Note: the PDK is modified. The flow below ran on ASAP7 with modified .lib files, in which the cells' delays, pin capacitances and power were randomly rescaled. The results are therefore not those of the original ASAP7. The other PDK files (.lef, .gds, wire RC) are unchanged.

--- src/rtl/ps2_key_decoder_if.sv ---
// rtl/ps2_key_decoder_if.sv - PS/2 byte input, CPU read port and status bundle
//
// Purpose: groups every non-clock/reset signal of ps2_key_decoder.
//   master : the side that produces PS/2 bytes and reads the event FIFO
//   slave  : the decoder itself
// Signals:
//   ps2Data   [7:0]  received byte, quasi-static, PS/2 clock domain
//   ps2Update        byte-valid level, PS/2 clock domain
//   rd               pop head entry (ignored when empty)
//   clrErr           clear sticky overflow/kbdErr
//   keyCode   [7:0]  head entry scan code (first-word fall-through)
//   keyExt           head entry carried an E0 prefix
//   keyRel           head entry is a release (F0 prefix)
//   keyEmpty         FIFO empty
//   keyCount  [AW:0] entries held
//   overflow         sticky: event dropped on full FIFO
//   kbdErr           sticky: keyboard reported 00/FF
interface ps2_key_decoder_if #(
  parameter int AW = 3
);
  logic [7:0]  ps2Data;
  logic        ps2Update;
  logic        rd;
  logic        clrErr;
  logic [7:0]  keyCode;
  logic        keyExt;
  logic        keyRel;
  logic        keyEmpty;
  logic [AW:0] keyCount;
  logic        overflow;
  logic        kbdErr;

  modport master (
    output ps2Data, ps2Update, rd, clrErr,
    input  keyCode, keyExt, keyRel, keyEmpty, keyCount, overflow, kbdErr
  );

  modport slave (
    input  ps2Data, ps2Update, rd, clrErr,
    output keyCode, keyExt, keyRel, keyEmpty, keyCount, overflow, kbdErr
  );
endinterface

--- src/rtl/ps2_key_decoder.sv ---
// rtl/ps2_key_decoder.sv - PS/2 Set 2 prefix decoder with key-event FIFO
//
// Purpose: synchronises the PS/2 receiver's byte-valid level into clk,
// folds E0 / F0 / E1 prefix sequences into single key events and queues
// them in a first-word-fall-through FIFO for the CPU.
// Ports:
//   clk   system clock
//   rst   asynchronous active-low reset
//   bus   ps2_key_decoder_if.slave (byte input, FIFO read port, status)
module ps2_key_decoder #(
  parameter int DEPTH = 8,
  parameter int AW    = 3
) (
  input  logic               clk,
  input  logic               rst,
  ps2_key_decoder_if.slave   bus
);

  localparam logic [AW:0] FULL_CNT = (AW+1)'(DEPTH);

  typedef enum logic [2:0] {
    IDLE,
    PFX_E0,
    PFX_F0,
    PFX_E0F0,
    SKIP
  } state_t;

  // ---------------------------------------------------------------
  // Update strobe synchroniser. Reset to all ones so an update level
  // that is already high when reset releases never looks like an edge.
  // ---------------------------------------------------------------
  logic s1, s2, s3;
  logic byte_strobe;

  always_ff @(posedge clk or negedge rst) begin
    if (!rst) begin
      s1 <= 1'b1;
      s2 <= 1'b1;
      s3 <= 1'b1;
    end else begin
      s1 <= bus.ps2Update;
      s2 <= s1;
      s3 <= s2;
    end
  end

  assign byte_strobe = s2 & ~s3;

  // ps2Data is held by the receiver long after the update, so it is
  // used directly on the strobe cycle without its own synchroniser.
  logic [7:0] byte_in;
  assign byte_in = bus.ps2Data;

  // ---------------------------------------------------------------
  // Byte classification
  // ---------------------------------------------------------------
  logic is_err, is_house, is_fake_shift;

  assign is_err        = (byte_in == 8'h00) || (byte_in == 8'hFF);
  assign is_house      = byte_in inside {8'hFA, 8'hAA, 8'hEE, 8'hFE, 8'hFC, 8'hFD};
  assign is_fake_shift = (byte_in == 8'h12) || (byte_in == 8'h59);

  // ---------------------------------------------------------------
  // Decoder
  // ---------------------------------------------------------------
  state_t     state;
  logic [2:0] skip_cnt;
  logic       kbd_err;

  // The event must be written on the same edge the byte is consumed,
  // so the push decision is combinational from the current state.
  logic       push_req;
  logic [9:0] push_entry;

  always_comb begin
    push_req   = 1'b0;
    push_entry = {2'b00, byte_in};
    if (byte_strobe && !is_err) begin
      case (state)
        IDLE: begin
          if (!(byte_in inside {8'hE0, 8'hF0, 8'hE1}) && !is_house) begin
            push_req = 1'b1;
          end
        end
        PFX_E0: begin
          if (byte_in != 8'hF0 && !is_fake_shift) begin
            push_req   = 1'b1;
            push_entry = {2'b10, byte_in};
          end
        end
        PFX_F0: begin
          push_req   = 1'b1;
          push_entry = {2'b01, byte_in};
        end
        PFX_E0F0: begin
          if (!is_fake_shift) begin
            push_req   = 1'b1;
            push_entry = {2'b11, byte_in};
          end
        end
        SKIP: begin
          // The whole 8-byte Pause sequence collapses into one E1 event.
          if (skip_cnt == 3'd1) begin
            push_req   = 1'b1;
            push_entry = {2'b00, 8'hE1};
          end
        end
        default: begin
          push_req = 1'b0;
        end
      endcase
    end
  end

  always_ff @(posedge clk or negedge rst) begin
    if (!rst) begin
      state    <= IDLE;
      skip_cnt <= 3'd0;
      kbd_err  <= 1'b0;
    end else begin
      // Clear first so a simultaneous error byte below wins.
      if (bus.clrErr) begin
        kbd_err <= 1'b0;
      end
      if (byte_strobe) begin
        if (is_err) begin
          kbd_err <= 1'b1;
          state   <= IDLE;
        end else begin
          case (state)
            IDLE: begin
              if (byte_in == 8'hE0) begin
                state <= PFX_E0;
              end else if (byte_in == 8'hF0) begin
                state <= PFX_F0;
              end else if (byte_in == 8'hE1) begin
                state    <= SKIP;
                skip_cnt <= 3'd7;
              end
            end
            PFX_E0: begin
              state <= (byte_in == 8'hF0) ? PFX_E0F0 : IDLE;
            end
            PFX_F0, PFX_E0F0: begin
              state <= IDLE;
            end
            SKIP: begin
              skip_cnt <= skip_cnt - 3'd1;
              if (skip_cnt == 3'd1) begin
                state <= IDLE;
              end
            end
            default: begin
              state <= IDLE;
            end
          endcase
        end
      end
    end
  end

  // ---------------------------------------------------------------
  // Event FIFO, entries {ext, rel, code}
  // ---------------------------------------------------------------
  logic [9:0]    mem [DEPTH];
  logic [AW-1:0] wr_ptr, rd_ptr;
  logic [AW:0]   count;
  logic          ovf;
  logic          empty, full, pop, wr_en;

  assign empty = (count == '0);
  assign full  = (count == FULL_CNT);
  assign pop   = bus.rd & ~empty;
  // A pop in the same cycle frees the slot, so a full FIFO still accepts.
  assign wr_en = push_req & (~full | pop);

  always_ff @(posedge clk) begin
    if (wr_en) begin
      mem[wr_ptr] <= push_entry;
    end
  end

  // Pointers are AW bits wide and DEPTH is a power of two, so natural
  // overflow of the adders provides the modulo-DEPTH wrap.
  always_ff @(posedge clk or negedge rst) begin
    if (!rst) begin
      wr_ptr <= '0;
      rd_ptr <= '0;
      count  <= '0;
      ovf    <= 1'b0;
    end else begin
      if (wr_en) begin
        wr_ptr <= wr_ptr + 1'b1;
      end
      if (pop) begin
        rd_ptr <= rd_ptr + 1'b1;
      end
      case ({wr_en, pop})
        2'b10:   count <= count + 1'b1;
        2'b01:   count <= count - 1'b1;
        default: count <= count;
      endcase
      if (push_req && full && !pop) begin
        ovf <= 1'b1;
      end else if (bus.clrErr) begin
        ovf <= 1'b0;
      end
    end
  end

  assign {bus.keyExt, bus.keyRel, bus.keyCode} = mem[rd_ptr];
  assign bus.keyEmpty = empty;
  assign bus.keyCount = count;
  assign bus.overflow = ovf;
  assign bus.kbdErr   = kbd_err;

endmodule

--- src/flat_wrapper.sv ---
// flat-port wrapper written by rule: the top's interface ports become plain ports
module ps2_key_decoder_flat 
#(
  parameter int DEPTH = 8,
  parameter int AW    = 3
)
  (clk, rst, bus_ps2Data, bus_ps2Update, bus_rd, bus_clrErr, bus_keyCode, bus_keyExt, bus_keyRel, bus_keyEmpty, bus_keyCount, bus_overflow, bus_kbdErr);
  ps2_key_decoder_if #(.AW(AW)) bus_i ();
  input  logic clk;
  input  logic rst;
  input wire logic [$bits(bus_i.ps2Data)-1:0] bus_ps2Data;
  input wire logic [$bits(bus_i.ps2Update)-1:0] bus_ps2Update;
  input wire logic [$bits(bus_i.rd)-1:0] bus_rd;
  input wire logic [$bits(bus_i.clrErr)-1:0] bus_clrErr;
  output wire logic [$bits(bus_i.keyCode)-1:0] bus_keyCode;
  output wire logic [$bits(bus_i.keyExt)-1:0] bus_keyExt;
  output wire logic [$bits(bus_i.keyRel)-1:0] bus_keyRel;
  output wire logic [$bits(bus_i.keyEmpty)-1:0] bus_keyEmpty;
  output wire logic [$bits(bus_i.keyCount)-1:0] bus_keyCount;
  output wire logic [$bits(bus_i.overflow)-1:0] bus_overflow;
  output wire logic [$bits(bus_i.kbdErr)-1:0] bus_kbdErr;
  assign bus_i.ps2Data = bus_ps2Data;
  assign bus_i.ps2Update = bus_ps2Update;
  assign bus_i.rd = bus_rd;
  assign bus_i.clrErr = bus_clrErr;
  assign bus_keyCode = bus_i.keyCode;
  assign bus_keyExt = bus_i.keyExt;
  assign bus_keyRel = bus_i.keyRel;
  assign bus_keyEmpty = bus_i.keyEmpty;
  assign bus_keyCount = bus_i.keyCount;
  assign bus_overflow = bus_i.overflow;
  assign bus_kbdErr = bus_i.kbdErr;
  ps2_key_decoder #(.DEPTH(DEPTH), .AW(AW)) u_core (.clk(clk), .rst(rst), .bus(bus_i));
endmodule
--- config.mk ---
export PLATFORM = asap7
export DESIGN_NAME = ps2_key_decoder_flat
export DESIGN_NICKNAME = d
export VERILOG_FILES = /design/src/rtl/ps2_key_decoder_if.sv /design/src/rtl/ps2_key_decoder.sv /design/src/flat_wrapper.sv
export SDC_FILE = /design/constraint.sdc
export NUM_CORES = 1
export LEC_CHECK = 0
export BC_NLDM_LIB_FILES = /design/modified/asap7sc7p5t_AO_RVT_FF_nldm_211120.lib /design/modified/asap7sc7p5t_INVBUF_RVT_FF_nldm_220122.lib /design/modified/asap7sc7p5t_OA_RVT_FF_nldm_211120.lib /design/modified/asap7sc7p5t_SIMPLE_RVT_FF_nldm_211120.lib /design/modified/asap7sc7p5t_SEQ_RVT_FF_nldm_220123.lib
export BUFFER_PORTS_ARGS = -buffer_cell BUFx2_ASAP7_75t_R
export CORE_UTILIZATION = 39
export CORNER = BC
export CTS_CLUSTER_DIAMETER = 20
export CTS_CLUSTER_SIZE = 12
export DETAILED_ROUTE_END_ITERATION = 7
export SKIP_CTS_REPAIR_TIMING = 1
export SLEW_MARGIN = 20
export SYNTH_ARGS = -nofsm -noshare
export SYNTH_HDL_FRONTEND = slang
export SYNTH_SLANG_ARGS = --single-unit
--- constraint.sdc ---
# times in ps, capacitances in fF
create_clock -name clk -period 350 [get_ports clk]
set_clock_uncertainty 5 [all_clocks]
set_input_delay 70 -clock clk [delete_from_list [all_inputs] [get_ports clk]]
set_output_delay 70 -clock clk [all_outputs]
set_load 1 [all_outputs]
--- asap7_excerpts/config.mk ---
# Some lines of asap7/config.mk
# The design's config.mk overrides what is set with ?=.
export DONT_USE_CELLS          = *x1p*_ASAP7* *xp*_ASAP7*
export DONT_USE_CELLS          += SDF* ICG*
export IO_PLACER_H             ?= M4
export IO_PLACER_V             ?= M5
export PLACE_DENSITY ?= 0.60
export MIN_ROUTING_LAYER       ?= M2
export MIN_CLK_ROUTING_LAYER   ?= M4
export MAX_ROUTING_LAYER       ?= M7
--- asap7_excerpts/tech.lef ---
# Some lines of asap7/lef/asap7_tech_1x_201209.lef
LAYER M1
  TYPE ROUTING ;
  DIRECTION VERTICAL ;
  PITCH 0.036 ;
  WIDTH 0.018 ;
END M1
LAYER M2
  TYPE ROUTING ;
  DIRECTION HORIZONTAL ;
  WIDTH 0.018 ;
  PITCH 0.045 0.036 ;
END M2
LAYER M3
  TYPE ROUTING ;
  DIRECTION VERTICAL ;
  PITCH 0.036 ;
  WIDTH 0.018 ;
END M3
LAYER M4
  TYPE ROUTING ;
  DIRECTION HORIZONTAL ;
  PITCH 0.048 ;
  WIDTH 0.024 ;
END M4
LAYER M5
  TYPE ROUTING ;
  DIRECTION VERTICAL ;
  PITCH 0.048 ;
  WIDTH 0.024 ;
END M5
LAYER M6
  TYPE ROUTING ;
  DIRECTION HORIZONTAL ;
  PITCH 0.064 ;
  WIDTH 0.032 ;
END M6
LAYER M7
  TYPE ROUTING ;
  DIRECTION VERTICAL ;
  PITCH 0.064 ;
  WIDTH 0.032 ;
  TYPE ROUTING ;
  DIRECTION VERTICAL ;
END M7
# Some lines of asap7/lef/asap7sc7p5t_28_R_1x_220121a.lef
SITE asap7sc7p5t
  CLASS CORE ;
  SIZE 0.054 BY 0.270 ;
END asap7sc7p5t
--- asap7_excerpts/setRC.tcl ---
# Some lines of asap7/setRC.tcl
# kohm/um and fF/um, for estimates until the routed wires are extracted.
set_layer_rc -layer M2 -resistance 4.62311E-02 -capacitance 1.84542E-01
set_layer_rc -layer M3 -resistance 3.63251E-02 -capacitance 1.53955E-01
set_layer_rc -layer M4 -resistance 2.03083E-02 -capacitance 1.89434E-01
set_layer_rc -layer M5 -resistance 1.93005E-02 -capacitance 1.71593E-01
set_layer_rc -layer M6 -resistance 1.18619E-02 -capacitance 1.76146E-01
set_layer_rc -layer M7 -resistance 1.25311E-02 -capacitance 1.47030E-01
set_wire_rc -signal -resistance 3.23151E-02 -capacitance 1.73323E-01
set_wire_rc -clock -resistance 5.13971E-02 -capacitance 1.44549E-01
--- asap7_excerpts/modified/cells.lib ---
/* modified .lib: these are not the original PDK's values */
/* An excerpt, not the whole library; the values are the modified ones that the flow read. Cells:
   for some kinds of gate, the type with the most total area after synthesis. Some cells of the
   worst setup path after synthesis are included. Delay tables are given for some arcs of that path,
   cut to the rows and columns near its slews and loads. Of an arc's conditions, only those that set
   its delay on the path are kept. Further tables are examples, with their first few index points
   only. All files have the units and conditions of the first. Everything else is left out. */
/* /design/modified/asap7sc7p5t_AO_RVT_FF_nldm_211120.lib (modified) */
library (asap7sc7p5t_AO_RVT_FF_nldm_211120) {
  delay_model : table_lookup;
  capacitive_load_unit (1,ff);
  leakage_power_unit : "1pW";
  time_unit : "1ps";
  voltage_unit : "1V";
  nom_voltage : 0.77;
  lu_table_template (delay_template_7x7_x1) {
    variable_1 : input_net_transition;
    variable_2 : total_output_net_capacitance;
  }
  cell (AO21x1_ASAP7_75t_R) {
    area : 0.08748;
    leakage_power () {
      value : 103.339;
    }
    pin (Y) {
      direction : output;
      function : "(A1 * A2) + (B)";
      timing () {
        related_pin : "B";
        timing_sense : positive_unate;
        timing_type : combinational;
        when : "(!A1 * A2)";
        cell_fall (delay_template_7x7_x1) {
          index_1 ("5, 10, 20");
          index_2 ("0.72, 1.44");
          values ( \
            "18.7324, 21.4611", \
            "20.1259, 22.8567", \
            "22.7366, 25.4946" \
          );
        }
      }
    }
    pin (A1) {
      direction : input;
      capacitance : 0.626208;
    }
    pin (A2) {
      direction : input;
      capacitance : 0.640515;
    }
    pin (B) {
      direction : input;
      capacitance : 0.640808;
    }
  }
}
/* /design/modified/asap7sc7p5t_INVBUF_RVT_FF_nldm_220122.lib (modified) */
library (asap7sc7p5t_INVBUF_RVT_FF_nldm_211120) {
  lu_table_template (delay_template_7x7_x1) {
    variable_1 : input_net_transition;
    variable_2 : total_output_net_capacitance;
  }
  cell (BUFx2_ASAP7_75t_R) {
    area : 0.0729;
    leakage_power () {
      value : 63.4944;
    }
    pin (Y) {
      direction : output;
      function : "A";
      timing () {
        related_pin : "A";
        timing_sense : positive_unate;
        timing_type : combinational;
        cell_rise (delay_template_7x7_x1) {
          index_1 ("5, 10");
          index_2 ("1.44, 2.88, 5.76, 11.52");
          values ( \
            "12.1913, 14.3885, 18.2846, 25.6566", \
            "13.6562, 15.8478, 19.7462, 27.1169" \
          );
        }
      }
    }
    pin (A) {
      direction : input;
      capacitance : 0.450093;
    }
  }
  cell (INVx1_ASAP7_75t_R) {
    area : 0.04374;
    leakage_power () {
      value : 43.0534;
    }
    pin (Y) {
      direction : output;
      function : "!A";
      timing () {
        related_pin : "A";
        timing_sense : negative_unate;
        timing_type : combinational;
        cell_fall (delay_template_7x7_x1) {
          index_1 ("10, 20, 40");
          index_2 ("1.44, 2.88, 5.76");
          values ( \
            "7.61924, 10.9149, 17.2556", \
            "9.75379, 13.7845, 20.3992", \
            "12.496, 17.9465, 26.1599" \
          );
        }
      }
    }
    pin (A) {
      direction : input;
      capacitance : 0.670042;
    }
  }
}
/* /design/modified/asap7sc7p5t_OA_RVT_FF_nldm_211120.lib (modified) */
library (asap7sc7p5t_OA_RVT_FF_nldm_211120) {
  lu_table_template (delay_template_7x7_x1) {
    variable_1 : input_net_transition;
    variable_2 : total_output_net_capacitance;
  }
  power_lut_template (power_template_7x7_x1) {
    variable_1 : input_transition_time;
    variable_2 : total_output_net_capacitance;
  }
  cell (OA21x2_ASAP7_75t_R) {
    area : 0.10206;
    leakage_power () {
      value : 179.957;
    }
    pin (Y) {
      direction : output;
      function : "(A1 * B) + (A2 * B)";
      timing () {
        related_pin : "A1";
        timing_sense : positive_unate;
        timing_type : combinational;
        cell_rise (delay_template_7x7_x1) {
          index_1 ("5, 10, 20");
          index_2 ("1.44, 2.88");
          values ( \
            "14.8333, 17.2333", \
            "16.2193, 18.6199", \
            "18.8767, 21.2526" \
          );
        }
      }
      internal_power () {
        related_pin : "B";
        when : "(!A1 * A2)";
        rise_power (power_template_7x7_x1) {
          index_1 ("5, 10");
          index_2 ("1.44, 2.88, 5.76");
          values ( \
            "0.278586, 0.291478, 0.305845", \
            "0.271016, 0.283053, 0.298183" \
          );
        }
      }
    }
    pin (A1) {
      direction : input;
      capacitance : 0.612173;
    }
    pin (A2) {
      direction : input;
      capacitance : 0.642005;
    }
    pin (B) {
      direction : input;
      capacitance : 0.629958;
    }
  }
}
/* /design/modified/asap7sc7p5t_SIMPLE_RVT_FF_nldm_211120.lib (modified) */
library (asap7sc7p5t_SIMPLE_RVT_FF_nldm_250407) {
  lu_table_template (delay_template_7x7) {
    variable_1 : input_net_transition;
    variable_2 : total_output_net_capacitance;
  }
  power_lut_template (power_template_7x7) {
    variable_1 : input_transition_time;
    variable_2 : total_output_net_capacitance;
  }
  cell (AND2x2_ASAP7_75t_R) {
    area : 0.08748;
    cell_leakage_power : 102.356;
    leakage_power () {
      value : 102.356;
    }
    pin (Y) {
      direction : output;
      function : "(A * B)";
    }
    pin (A) {
      direction : input;
      capacitance : 0.520285;
    }
    pin (B) {
      direction : input;
      capacitance : 0.53085;
    }
  }
  cell (AND4x1_ASAP7_75t_R) {
    area : 0.10206;
    pin (Y) {
      direction : output;
      function : "(A * B * C * D)";
      timing () {
        related_pin : "A";
        timing_sense : positive_unate;
        timing_type : combinational;
        cell_rise (delay_template_7x7) {
          index_1 ("20, 40, 80, 160");
          index_2 ("0.72, 1.44, 2.88");
          values ( \
            "22.3274, 25.1409, 29.8613", \
            "26.0359, 28.9025, 33.7597", \
            "31.476, 34.2977, 39.0575", \
            "39.2772, 42.242, 47.0792" \
          );
        }
      }
    }
    pin (A) {
      direction : input;
      capacitance : 0.604983;
    }
    pin (B) {
      direction : input;
      capacitance : 0.56475;
    }
    pin (C) {
      direction : input;
      capacitance : 0.563142;
    }
    pin (D) {
      direction : input;
      capacitance : 0.579652;
    }
  }
  cell (FAx1_ASAP7_75t_R) {
    area : 0.20412;
    cell_leakage_power : 183.242;
    leakage_power () {
      value : 183.242;
    }
    pin (CON) {
      direction : output;
      function : "(!A * !B) + (!A * !CI) + (!B * !CI)";
      timing () {
        related_pin : "CI";
        timing_sense : negative_unate;
        timing_type : combinational;
        when : "(!A * B)";
        cell_rise (delay_template_7x7) {
          index_1 ("10, 20");
          index_2 ("0.72, 1.44, 2.88");
          values ( \
            "21.0093, 26.5186, 37.2707", \
            "25.3545, 30.8391, 41.6023" \
          );
        }
      }
    }
    pin (SN) {
      direction : output;
      function : "(A * B * !CI) + (A * !B * CI) + (!A * B * CI) + (!A * !B * !CI)";
    }
    pin (A) {
      direction : input;
      capacitance : 1.92068;
    }
    pin (B) {
      direction : input;
      capacitance : 2.10746;
    }
    pin (CI) {
      direction : input;
      capacitance : 1.55221;
    }
  }
  cell (NAND2x1_ASAP7_75t_R) {
    area : 0.08748;
    cell_leakage_power : 81.0553;
    leakage_power () {
      value : 81.0553;
    }
    pin (Y) {
      direction : output;
      function : "(!A) + (!B)";
      timing () {
        related_pin : "B";
        timing_sense : negative_unate;
        timing_type : combinational;
        cell_rise (delay_template_7x7) {
          index_1 ("5, 10, 20");
          index_2 ("0.72, 1.44, 2.88");
          values ( \
            "8.40997, 11.2213, 16.5742", \
            "10.5352, 13.3871, 18.7518", \
            "13.5624, 17.334, 23.3075" \
          );
        }
      }
      internal_power () {
        related_pin : "B";
        rise_power (power_template_7x7) {
          index_1 ("5, 10");
          index_2 ("0.72, 1.44");
          values ( \
            "0.385898, 0.421911", \
            "0.351962, 0.383207" \
          );
        }
      }
    }
    pin (A) {
      direction : input;
      capacitance : 0.787655;
    }
    pin (B) {
      direction : input;
      capacitance : 0.788801;
    }
  }
  cell (NOR2x1_ASAP7_75t_R) {
    area : 0.08748;
    cell_leakage_power : 53.6713;
    leakage_power () {
      value : 53.6713;
    }
    pin (Y) {
      direction : output;
      function : "(!A * !B)";
      timing () {
        related_pin : "A";
        timing_sense : negative_unate;
        timing_type : combinational;
        cell_fall (delay_template_7x7) {
          index_1 ("20, 40, 80");
          index_2 ("1.44, 2.88");
          values ( \
            "17.7518, 22.9621", \
            "22.9401, 29.7114", \
            "29.8164, 38.7563" \
          );
        }
      }
    }
    pin (A) {
      direction : input;
      capacitance : 1.12212;
    }
    pin (B) {
      direction : input;
      capacitance : 1.13732;
    }
  }
  cell (OR2x2_ASAP7_75t_R) {
    area : 0.08748;
    cell_leakage_power : 147.383;
    leakage_power () {
      value : 147.383;
    }
    pin (Y) {
      direction : output;
      function : "(A) + (B)";
    }
    pin (A) {
      direction : input;
      capacitance : 0.57986;
    }
    pin (B) {
      direction : input;
      capacitance : 0.577762;
    }
  }
  cell (OR4x1_ASAP7_75t_R) {
    area : 0.10206;
    pin (Y) {
      direction : output;
      function : "(A) + (B) + (C) + (D)";
      timing () {
        related_pin : "C";
        timing_sense : positive_unate;
        timing_type : combinational;
        cell_fall (delay_template_7x7) {
          index_1 ("20, 40");
          index_2 ("0.72, 1.44");
          values ( \
            "33.4824, 36.9496", \
            "37.0824, 40.6807" \
          );
        }
      }
    }
    pin (A) {
      direction : input;
      capacitance : 0.663499;
    }
    pin (B) {
      direction : input;
      capacitance : 0.619781;
    }
    pin (C) {
      direction : input;
      capacitance : 0.618457;
    }
    pin (D) {
      direction : input;
      capacitance : 0.636747;
    }
  }
  cell (TIEHIx1_ASAP7_75t_R) {
    area : 0.04374;
    cell_leakage_power : 0.778361;
    leakage_power () {
      value : 0.778361;
    }
    pin (H) {
      direction : output;
      function : "1";
    }
  }
  cell (XNOR2x2_ASAP7_75t_R) {
    area : 0.16038;
    cell_leakage_power : 152.821;
    leakage_power () {
      value : 152.821;
    }
    pin (Y) {
      direction : output;
      function : "(A * B) + (!A * !B)";
      timing () {
        related_pin : "B";
        timing_sense : non_unate;
        timing_type : combinational;
        cell_rise (delay_template_7x7) {
          index_1 ("10, 20, 40");
          index_2 ("1.44, 2.88, 5.76");
          values ( \
            "26.0976, 28.8169, 33.6972", \
            "29.2588, 31.9764, 36.8604", \
            "33.5808, 36.3012, 41.1877" \
          );
        }
      }
    }
    pin (A) {
      direction : input;
      capacitance : 0.844147;
    }
    pin (B) {
      direction : input;
      capacitance : 0.791185;
    }
  }
}
/* /design/modified/asap7sc7p5t_SEQ_RVT_FF_nldm_220123.lib (modified) */
library (asap7sc7p5t_SEQ_RVT_FF_nldm_220123) {
  lu_table_template (delay_template_7x7) {
    variable_1 : input_net_transition;
    variable_2 : total_output_net_capacitance;
  }
  power_lut_template (passive_power_template_7x1) {
    variable_1 : input_transition_time;
  }
  cell (DFFHQNx1_ASAP7_75t_R) {
    area : 0.2916;
    leakage_power () {
      value : 120.558;
    }
    pin (QN) {
      direction : output;
      function : "IQN";
      timing () {
        related_pin : "CLK";
        timing_sense : non_unate;
        timing_type : rising_edge;
        cell_rise (delay_template_7x7) {
          index_1 ("5, 10, 20");
          index_2 ("0.72, 1.44, 2.88");
          values ( \
            "53.3327, 58.5962, 67.202", \
            "55.8179, 61.0185, 69.6341", \
            "59.8689, 65.1355, 73.7397" \
          );
        }
      }
    }
    pin (CLK) {
      direction : input;
      capacitance : 0.51157;
      internal_power () {
        when : "(!D * !QN)";
        fall_power (passive_power_template_7x1) {
          index_1 ("5, 10, 20");
          values ( \
            "0.715339, 0.709565, 0.704426" \
          );
        }
      }
    }
    pin (D) {
      direction : input;
      capacitance : 0.608923;
    }
    ff (IQN,IQNN) {
      clocked_on : "CLK";
      next_state : "!D";
    }
  }
}
# results with the modified .lib
# Yosys cells after proc, flatten, opt, wreduce, memory -nomap -nowiden

Memories as Yosys holds them, arrays and structs flattened.
Cells that the tools add are included.

Flip-flop bits (word level): 21
RAM bits: 80
Bits of input ports: 13
Output and inout bits: 17
Logic and storage cells: 102
Memories kept: 1

Add/sub/neg operators: 5
Eq/ne operators: 26
Mux-type cells: 30
Bitwise gates (word level): 8
Reductions and logical operators: 22

Memory list:

| memory     | depth | width | rd ports | clocked after Yosys merged registers in | write ports | line                   | text |
|---|---|---|---|---|---|---|---|
| u_core.mem | 8     | 10    | 1        | 0                                       | 1           | ps2_key_decoder.sv:166 | `logic [9:0] mem [DEPTH];` |

Operators by type and width:

| cell                  | count |
|---|---|
| $eq A8 B8 Y1 const B  | 10 |
| $pmux W10 S4          | 1 |
| $mux W10              | 3 |
| $mux W3               | 8 |
| $mux W1               | 12 |
| $pmux W3 S3           | 1 |
| $eq A8 B5 Y1 const B  | 1 |
| $eq A8 B7 Y1 const B  | 1 |
| $logic_not A8 Y1      | 1 |
| $mux W8               | 1 |
| $ne A8 B8 Y1 const B  | 1 |
| $pmux W4 S2           | 1 |
| $add A3 B1 Y3 const B | 2 |
| $eq A3 B1 Y1 const B  | 2 |
| $eq A3 B2 Y1 const B  | 2 |
| $pmux W3 S2           | 1 |
| $reduce_and A6 Y1     | 1 |
| $reduce_bool A2 Y1    | 3 |
| $reduce_bool A6 Y1    | 1 |
| $logic_and A1 B1 Y1   | 5 |
| $logic_not A1 Y1      | 5 |
| $ne A5 B1 Y1 const B  | 1 |
| $pmux W1 S5           | 1 |
| $add A4 B1 Y4 const B | 1 |
| other kinds (18)      | 25 |

# Depth between registers and ports, before layout

Depth in word-level cells: 10
Gate-level depth with buffers: 13
Mapped depth without buffers: 11

# Least setup slack after synthesis

OpenSTA, ideal clock, no wires.

Path type: input -> register
From: input bus_ps2Data[1]
To: register u_core.count[2] (netlist: u_core.bus.keyCount[2])
Arrival time: 356.8 ps
Required time: 321.6 ps
Slack: -35.2 ps
Cell stages on the path: 13
Cell sequence: BUFx2 > OR4x1 > NOR2x1 > OR4x1 > BUFx3 > AO21x1 > BUFx2 > NAND2x1 > INVx1 > FAx1 > AND4x1 > AOI211x1 > XNOR2x2

Longest elaborated chain between the ends: 10
Elaborated cells on any way between the ends: 35
Those cells by class: 15 x eq/ne; 6 x mux; 1 x bitwise; 13 x reduce/logical

RTL lines:

| element                                           | line                                         | text |
|---|---|---|
| start: declaration                                | flat_wrapper.sv:11                           | `input wire logic [$bits(bus_i.ps2Data)-1:0] bus_ps2Data;` |
| $eq A8 B8 Y1, or another cell as far along        | ps2_key_decoder.sv:61                        | `assign is_house = byte_in inside {8'hFA, 8'hAA, 8'hEE, 8'hFE, 8'hFC, 8'hFD};` |
| $reduce_bool A6 Y1, or another cell as far along  | ps2_key_decoder.sv:61                        |  |
| $logic_not A1 Y1 (on tied branches)               | ps2_key_decoder.sv:82, ps2_key_decoder.sv:87 |  |
| $logic_and A1 B1 Y1 (on tied branches)            | ps2_key_decoder.sv:82, ps2_key_decoder.sv:87 |  |
| $mux W1 (on tied branches)                        | ps2_key_decoder.sv:82, ps2_key_decoder.sv:87 |  |
| $pmux W1 S5                                       | ps2_key_decoder.sv:80                        | `case (state)` |
| $mux W1 *                                         | ps2_key_decoder.sv:79                        | `if (byte_strobe && !is_err) begin` |
| $and A1 B1 Y1 *                                   | ps2_key_decoder.sv:176                       | `assign wr_en = push_req & (~full \| pop);` |
| $eq A2 B1 Y1 or $eq A2 B2 Y1 (tied branches)      | ps2_key_decoder.sv:199                       | `case ({wr_en, pop})` |
| $pmux W4 S2 or $reduce_bool A2 Y1 (tied branches) | n/a                                          |  |
| end signal: assignment                            | ps2_key_decoder.sv:200                       | `2'b10: count <= count + 1'b1;` |
| end signal: assignment                            | ps2_key_decoder.sv:201                       | `2'b01: count <= count - 1'b1;` |
| end signal: assignment                            | ps2_key_decoder.sv:202                       | `default: count <= count;` |
| end: declaration                                  | ps2_key_decoder.sv:168                       | `logic [AW:0] count;` |

Mark *: on every way between the ends. The rest lies on a longest branch, timed or not.
A chain may end at the register's enable or synchronous reset.

# Worst setup path in the final report

From: register u_core.state[0]
To: register u_core.count[2] (netlist: u_core.bus.keyCount[2])

Longest elaborated chain between the ends: 6
Elaborated cells on any way between the ends: 12
Those cells by class: 6 x eq/ne; 3 x mux; 1 x bitwise; 2 x reduce/logical

RTL lines:

| element                                           | line                   | text |
|---|---|---|
| start: declaration                                | ps2_key_decoder.sv:67  | `state_t state;` |
| start signal: assignment                          | ps2_key_decoder.sv:143 | `state <= (byte_in == 8'hF0) ? PFX_E0F0 : IDLE;` |
| $eq A3 B3 Y1, or another cell as far along        | ps2_key_decoder.sv:80  |  |
| $pmux W1 S5 *                                     | ps2_key_decoder.sv:80  |  |
| $mux W1 *                                         | ps2_key_decoder.sv:79  |  |
| $and A1 B1 Y1 *                                   | ps2_key_decoder.sv:176 |  |
| $eq A2 B1 Y1 or $eq A2 B2 Y1 (tied branches)      | ps2_key_decoder.sv:199 |  |
| $pmux W4 S2 or $reduce_bool A2 Y1 (tied branches) | n/a                    |  |

Marked as above.

# Cells and area after synthesis, for the excerpt's cell types

Cells by type:

| cell             | count | area (µm²) |
|---|---|---|
| DFFHQNx1         | 80    | 23.328 |
| NAND2x1          | 103   | 9.010 |
| OA21x2           | 81    | 8.267 |
| BUFx2            | 37    | 2.697 |
| AO21x1           | 30    | 2.624 |
| INVx1            | 60    | 2.624 |
| OR2x2            | 19    | 1.662 |
| XNOR2x2          | 9     | 1.443 |
| OR4x1            | 14    | 1.429 |
| AND2x2           | 16    | 1.400 |
| NOR2x1           | 16    | 1.400 |
| AND4x1           | 8     | 0.816 |
| FAx1             | 1     | 0.204 |
| TIEHIx1          | 1     | 0.044 |
| other types (20) | 130   | 21.535 |
| total            | 605   | 78.484 |

# Worst setup path after synthesis, arc by arc

OpenSTA, ideal clock, no wires.

Path type: input -> register
Input arrival: 70.0 ps

Arcs:

| cell     | pins      | transitions  | input slew (ps) | fanout | load capacitance (fF) | cell delay (ps) | output arrival (ps) |
|---|---|---|---|---|---|---|---|
| BUFx2    | A -> Y    | rise -> rise | 0.0             | 6      | 4.18                  | 14.7            | 84.7 |
| OR4x1    | A -> Y    | rise -> rise | 14.6            | 5      | 3.50                  | 24.3            | 109.0 |
| NOR2x1   | A -> Y    | rise -> fall | 28.0            | 2      | 1.74                  | 21.0            | 130.0 |
| OR4x1    | C -> Y    | fall -> fall | 23.7            | 1      | 0.54                  | 33.3            | 163.3 |
| BUFx3    | A -> Y    | fall -> fall | 11.2            | 9      | 7.52                  | 19.0            | 182.3 |
| AO21x1   | B -> Y    | fall -> fall | 14.8            | 1      | 0.45                  | 20.4            | 202.6 |
| BUFx2    | A -> Y    | fall -> fall | 9.2             | 9      | 7.31                  | 21.5            | 224.1 |
| NAND2x1  | B -> Y    | fall -> rise | 20.0            | 2      | 1.92                  | 19.3            | 243.4 |
| INVx1    | A -> Y    | rise -> fall | 32.9            | 1      | 1.55                  | 11.9            | 255.3 |
| FAx1     | CI -> CON | fall -> rise | 14.6            | 3      | 1.87                  | 31.7            | 287.1 |
| AND4x1   | A -> Y    | rise -> rise | 55.8            | 1      | 1.07                  | 29.6            | 316.6 |
| AOI211x1 | C -> Y    | rise -> fall | 13.0            | 1      | 0.72                  | 9.9             | 326.5 |
| XNOR2x2  | B -> Y    | fall -> rise | 31.9            | 1      | 0.61                  | 30.3            | 356.8 |

Arrival time: 356.8 ps
Required time: 321.6 ps
Slack: -35.2 ps

# results with the modified .lib
==> qor.yml <==
viasPerCell: 6.97
routed_wl_um: 1540
grt_max_degree: 48
worstSetupPathType: "register to register"
post-route-period-util_pct: 98.3
max-vdd-ir-drop_v: 0.00572
fin_tns_setup_ps: 0
routed-via-count: 5312
leakage_nw: 55.7
wl_per_cell_um: 2.02
grt_setup_unrepaired: "false"
cts_tree: "built"
dieArea_um2: 262
gp_congestion: 0.529
yosys_warnings: 1
stdcell_area_um2: 87.0
tightest_slew_ps: 85.4
drc: 0
numClockSinks: 101
crit_path_start_kind: "register"
htreeDepth: 3
reg2regPathDepth: 11
timing.rr.end: "u_core.bus.keyCount[2]"
fillCellCount: 942
place_area_um2: 84.4
rrSetupSlack_ps: 6
cts_inserted_buffers: 9
drtIter0Drc: 100
p_total_mw: 2.51
hp-class: "input pin to register"
hold_violations: 0
layout_common_cells: "NAND2x1, OA21x2, DFFHQNx1"
status: "finished clean"
register_area_um2: 31.3
cp_max_fo: 4
diodes: 0
cp-end-kind: "register"
first_global_vias: 4940
endpoint: "u_core.bus.keyCount[2]"
yosysSeqAreaShare_pct: 39.9
fmax_mhz: 2910
initial_core_util_pct: 39.5
ys_ff_latch: 101
slew_headroom_pct: 73.3
dieHeight_um: 16.2
num-nets-final: 667
chipWidth_um: 16.2
grt_usage_pct: 7.25
grt-ovfl-total: 0
crit_arrival_ps: 368
m4_length_um: 105
finish.utilization_pct: 43.8
crit_start: "u_core.state[0]"
final_cells: 762
postRouteAntennaNets: 0
setup_viol: 0
wl_m3_um: 757
cap_violations: 0
synth.distinct_cells: 34
placementRows: 52
area_growth_pct: 10.8
clkLatencyLatePin_ps: 46
drive_gt1_share_pct: 37.7
ios: 30
final_common_cell: "NAND2x1"
cp.required_ps: 374
r2r-start: "u_core.state[0]"
cts_buffer_depth: 2
syn_area_per_cell_um2: 0.130
portBuffers: 29
min_period_ps: 344
syn_inst: 605
clk_pin_slew_worst_paths_ps: 22
core_um2: 199
multi_input_area_um2: 41.1
grt_first_pass_wirelength_um: 2470
dp_hpwl_um: 1060
powerDensity_nw_per_um2: 28900
clockRootBuffer: "BUFx4"
slew_viol_final: 0
drt_first_pass_iters: 2
syn_area_um2: 78.5
dpl.cell_count: 745
wl_m2_um: 662
==> per-stage QoR <==
step	setup WS, ps	hold slack (ps)
3_3_place_gp	1.55	42.0
6_report	5.89	6.19
4_1_cts	6.22	4.58
2_1_floorplan	-12.1	24.2
3_5_place_dp	-6.19	41.5
5_1_grt	0.894	3.87
==> critical path, stage by stage, from the launching register on <==
cell and delay, ps:
DFFASRHQNx1 82, NAND3x1 30, AO31x2 31, AOI211x1 12, AOI221x1 22, AO21x1 26
NAND2x2 13, INVx2 8, FAx1 27, AND4x1 23, AOI211x1 15, XNOR2x2 29
==> cell type report <==
cell class	instances	share of cell area, %
Multi-Input combinational cell	397	47.3
Sequential cell	101	36.0
Timing Repair Buffer	61	6.14
Tap cell	104	3.49
Inverter	62	3.17
Clock buffer	12	1.89
Tie cell	21	1.06
Clock inverter	4	0.989
==> power breakdown <==
| part | internal [mW] | switching (mW) | total [mW] |
|---|---|---|---|
| Clock | 0.174 | 0.155 | 0.329 |
| Sequential | 0.754 | 0.132 | 0.887 |
| Combinational | 0.829 | 0.470 | 1.30 |
| Total | 1.76 | 0.757 | 2.51 |
==> registers in the layout, summed over array words and instances, names as in the netlist <==
| register | count |
|---|---|
| u_core.state | 3 |
| u_core.bus.kbdErr | 1 |
| u_core.wr_ptr | 3 |
| u_core.mem | 80 |
| u_core.s1 | 1 |
| u_core.s2 | 1 |
| u_core.skip_cnt | 3 |
| u_core.rd_ptr | 3 |
| u_core.bus.overflow | 1 |
| u_core.bus.keyCount | 4 |
| u_core.s3 | 1 |
==> kinds of logic after synthesis <==
group / Yosys count / synth area share (%)
and+or+nand+nor: 207 / 23.9
adders and majority gates: 1 / 0.260
buffers and inverters: 106 / 7.82
DFF: 101 / 39.9
AOI/OAI and AO/OA: 179 / 26.1
other: 1 / 0.0557
xor gates and xnor gates: 10 / 2.04
==> layer usage <==
layer  share of wire (%)  vias up  GRT usage (%)
M1                     -     2102              -
M2                    43     2978           17.4
M3                    49      220           14.6
M4                   6.8       12           2.17
M5                   1.0        0           1.04
M6                     0        0              0
M7                     0        -              0
==> how the worst min path moves through the flow <==
| stage | start | endpoint | slack (ps) | cells past startpoint |
|---|---|---|---|---|
| detailed placement | u_core.s1 | u_core.s2 | 42 | 1 |
| global route | bus_ps2Update | u_core.s1 | 4 | 1 |
| finish | bus_ps2Update | u_core.s1 | 6 | 1 |
| CTS | bus_ps2Update | u_core.s1 | 5 | 1 |
| floorplan | rst | u_core.s1 | 24 | 0 |
| global placement | u_core.s1 | u_core.s2 | 42 | 1 |
==> synthesized netlist by cell type <==
cell type      n  area share, %
NAND2x1      103             11
OA21x2        81             11
DFFHQNx1      80             30
INVx1         60            3.3
BUFx2         37            3.4
OA211x2       31            4.6
AO21x1        30            3.3
DFFASRHQNx1   21             10
OR2x2         19            2.1
AND2x2        16            1.8
NOR2x1        16            1.8
OAI21x1       14            2.1
OR3x1         14            1.6
OR4x1         14            1.8
AND3x1         9            1.0
XNOR2x2        9            1.8
AND4x1         8            1.0
AO211x2        8            2.4
AOI211x1       7            1.6
BUFx3          5           0.56
AND5x1         4           0.59
AOI21x1        3           0.45
INVx2          2           0.15
NAND3x1        2           0.41
OAI22x1        2           0.37
OR5x1          2           0.30
AO31x2         1           0.30
AOI221x1       1           0.26
AOI22x1        1           0.19
BUFx4f         1           0.15
BUFx6f         1           0.19
FAx1           1           0.26
TIEHIx1        1          0.056
XOR2x2         1           0.20
Note: power is estimated with default switching activity, not from simulation.
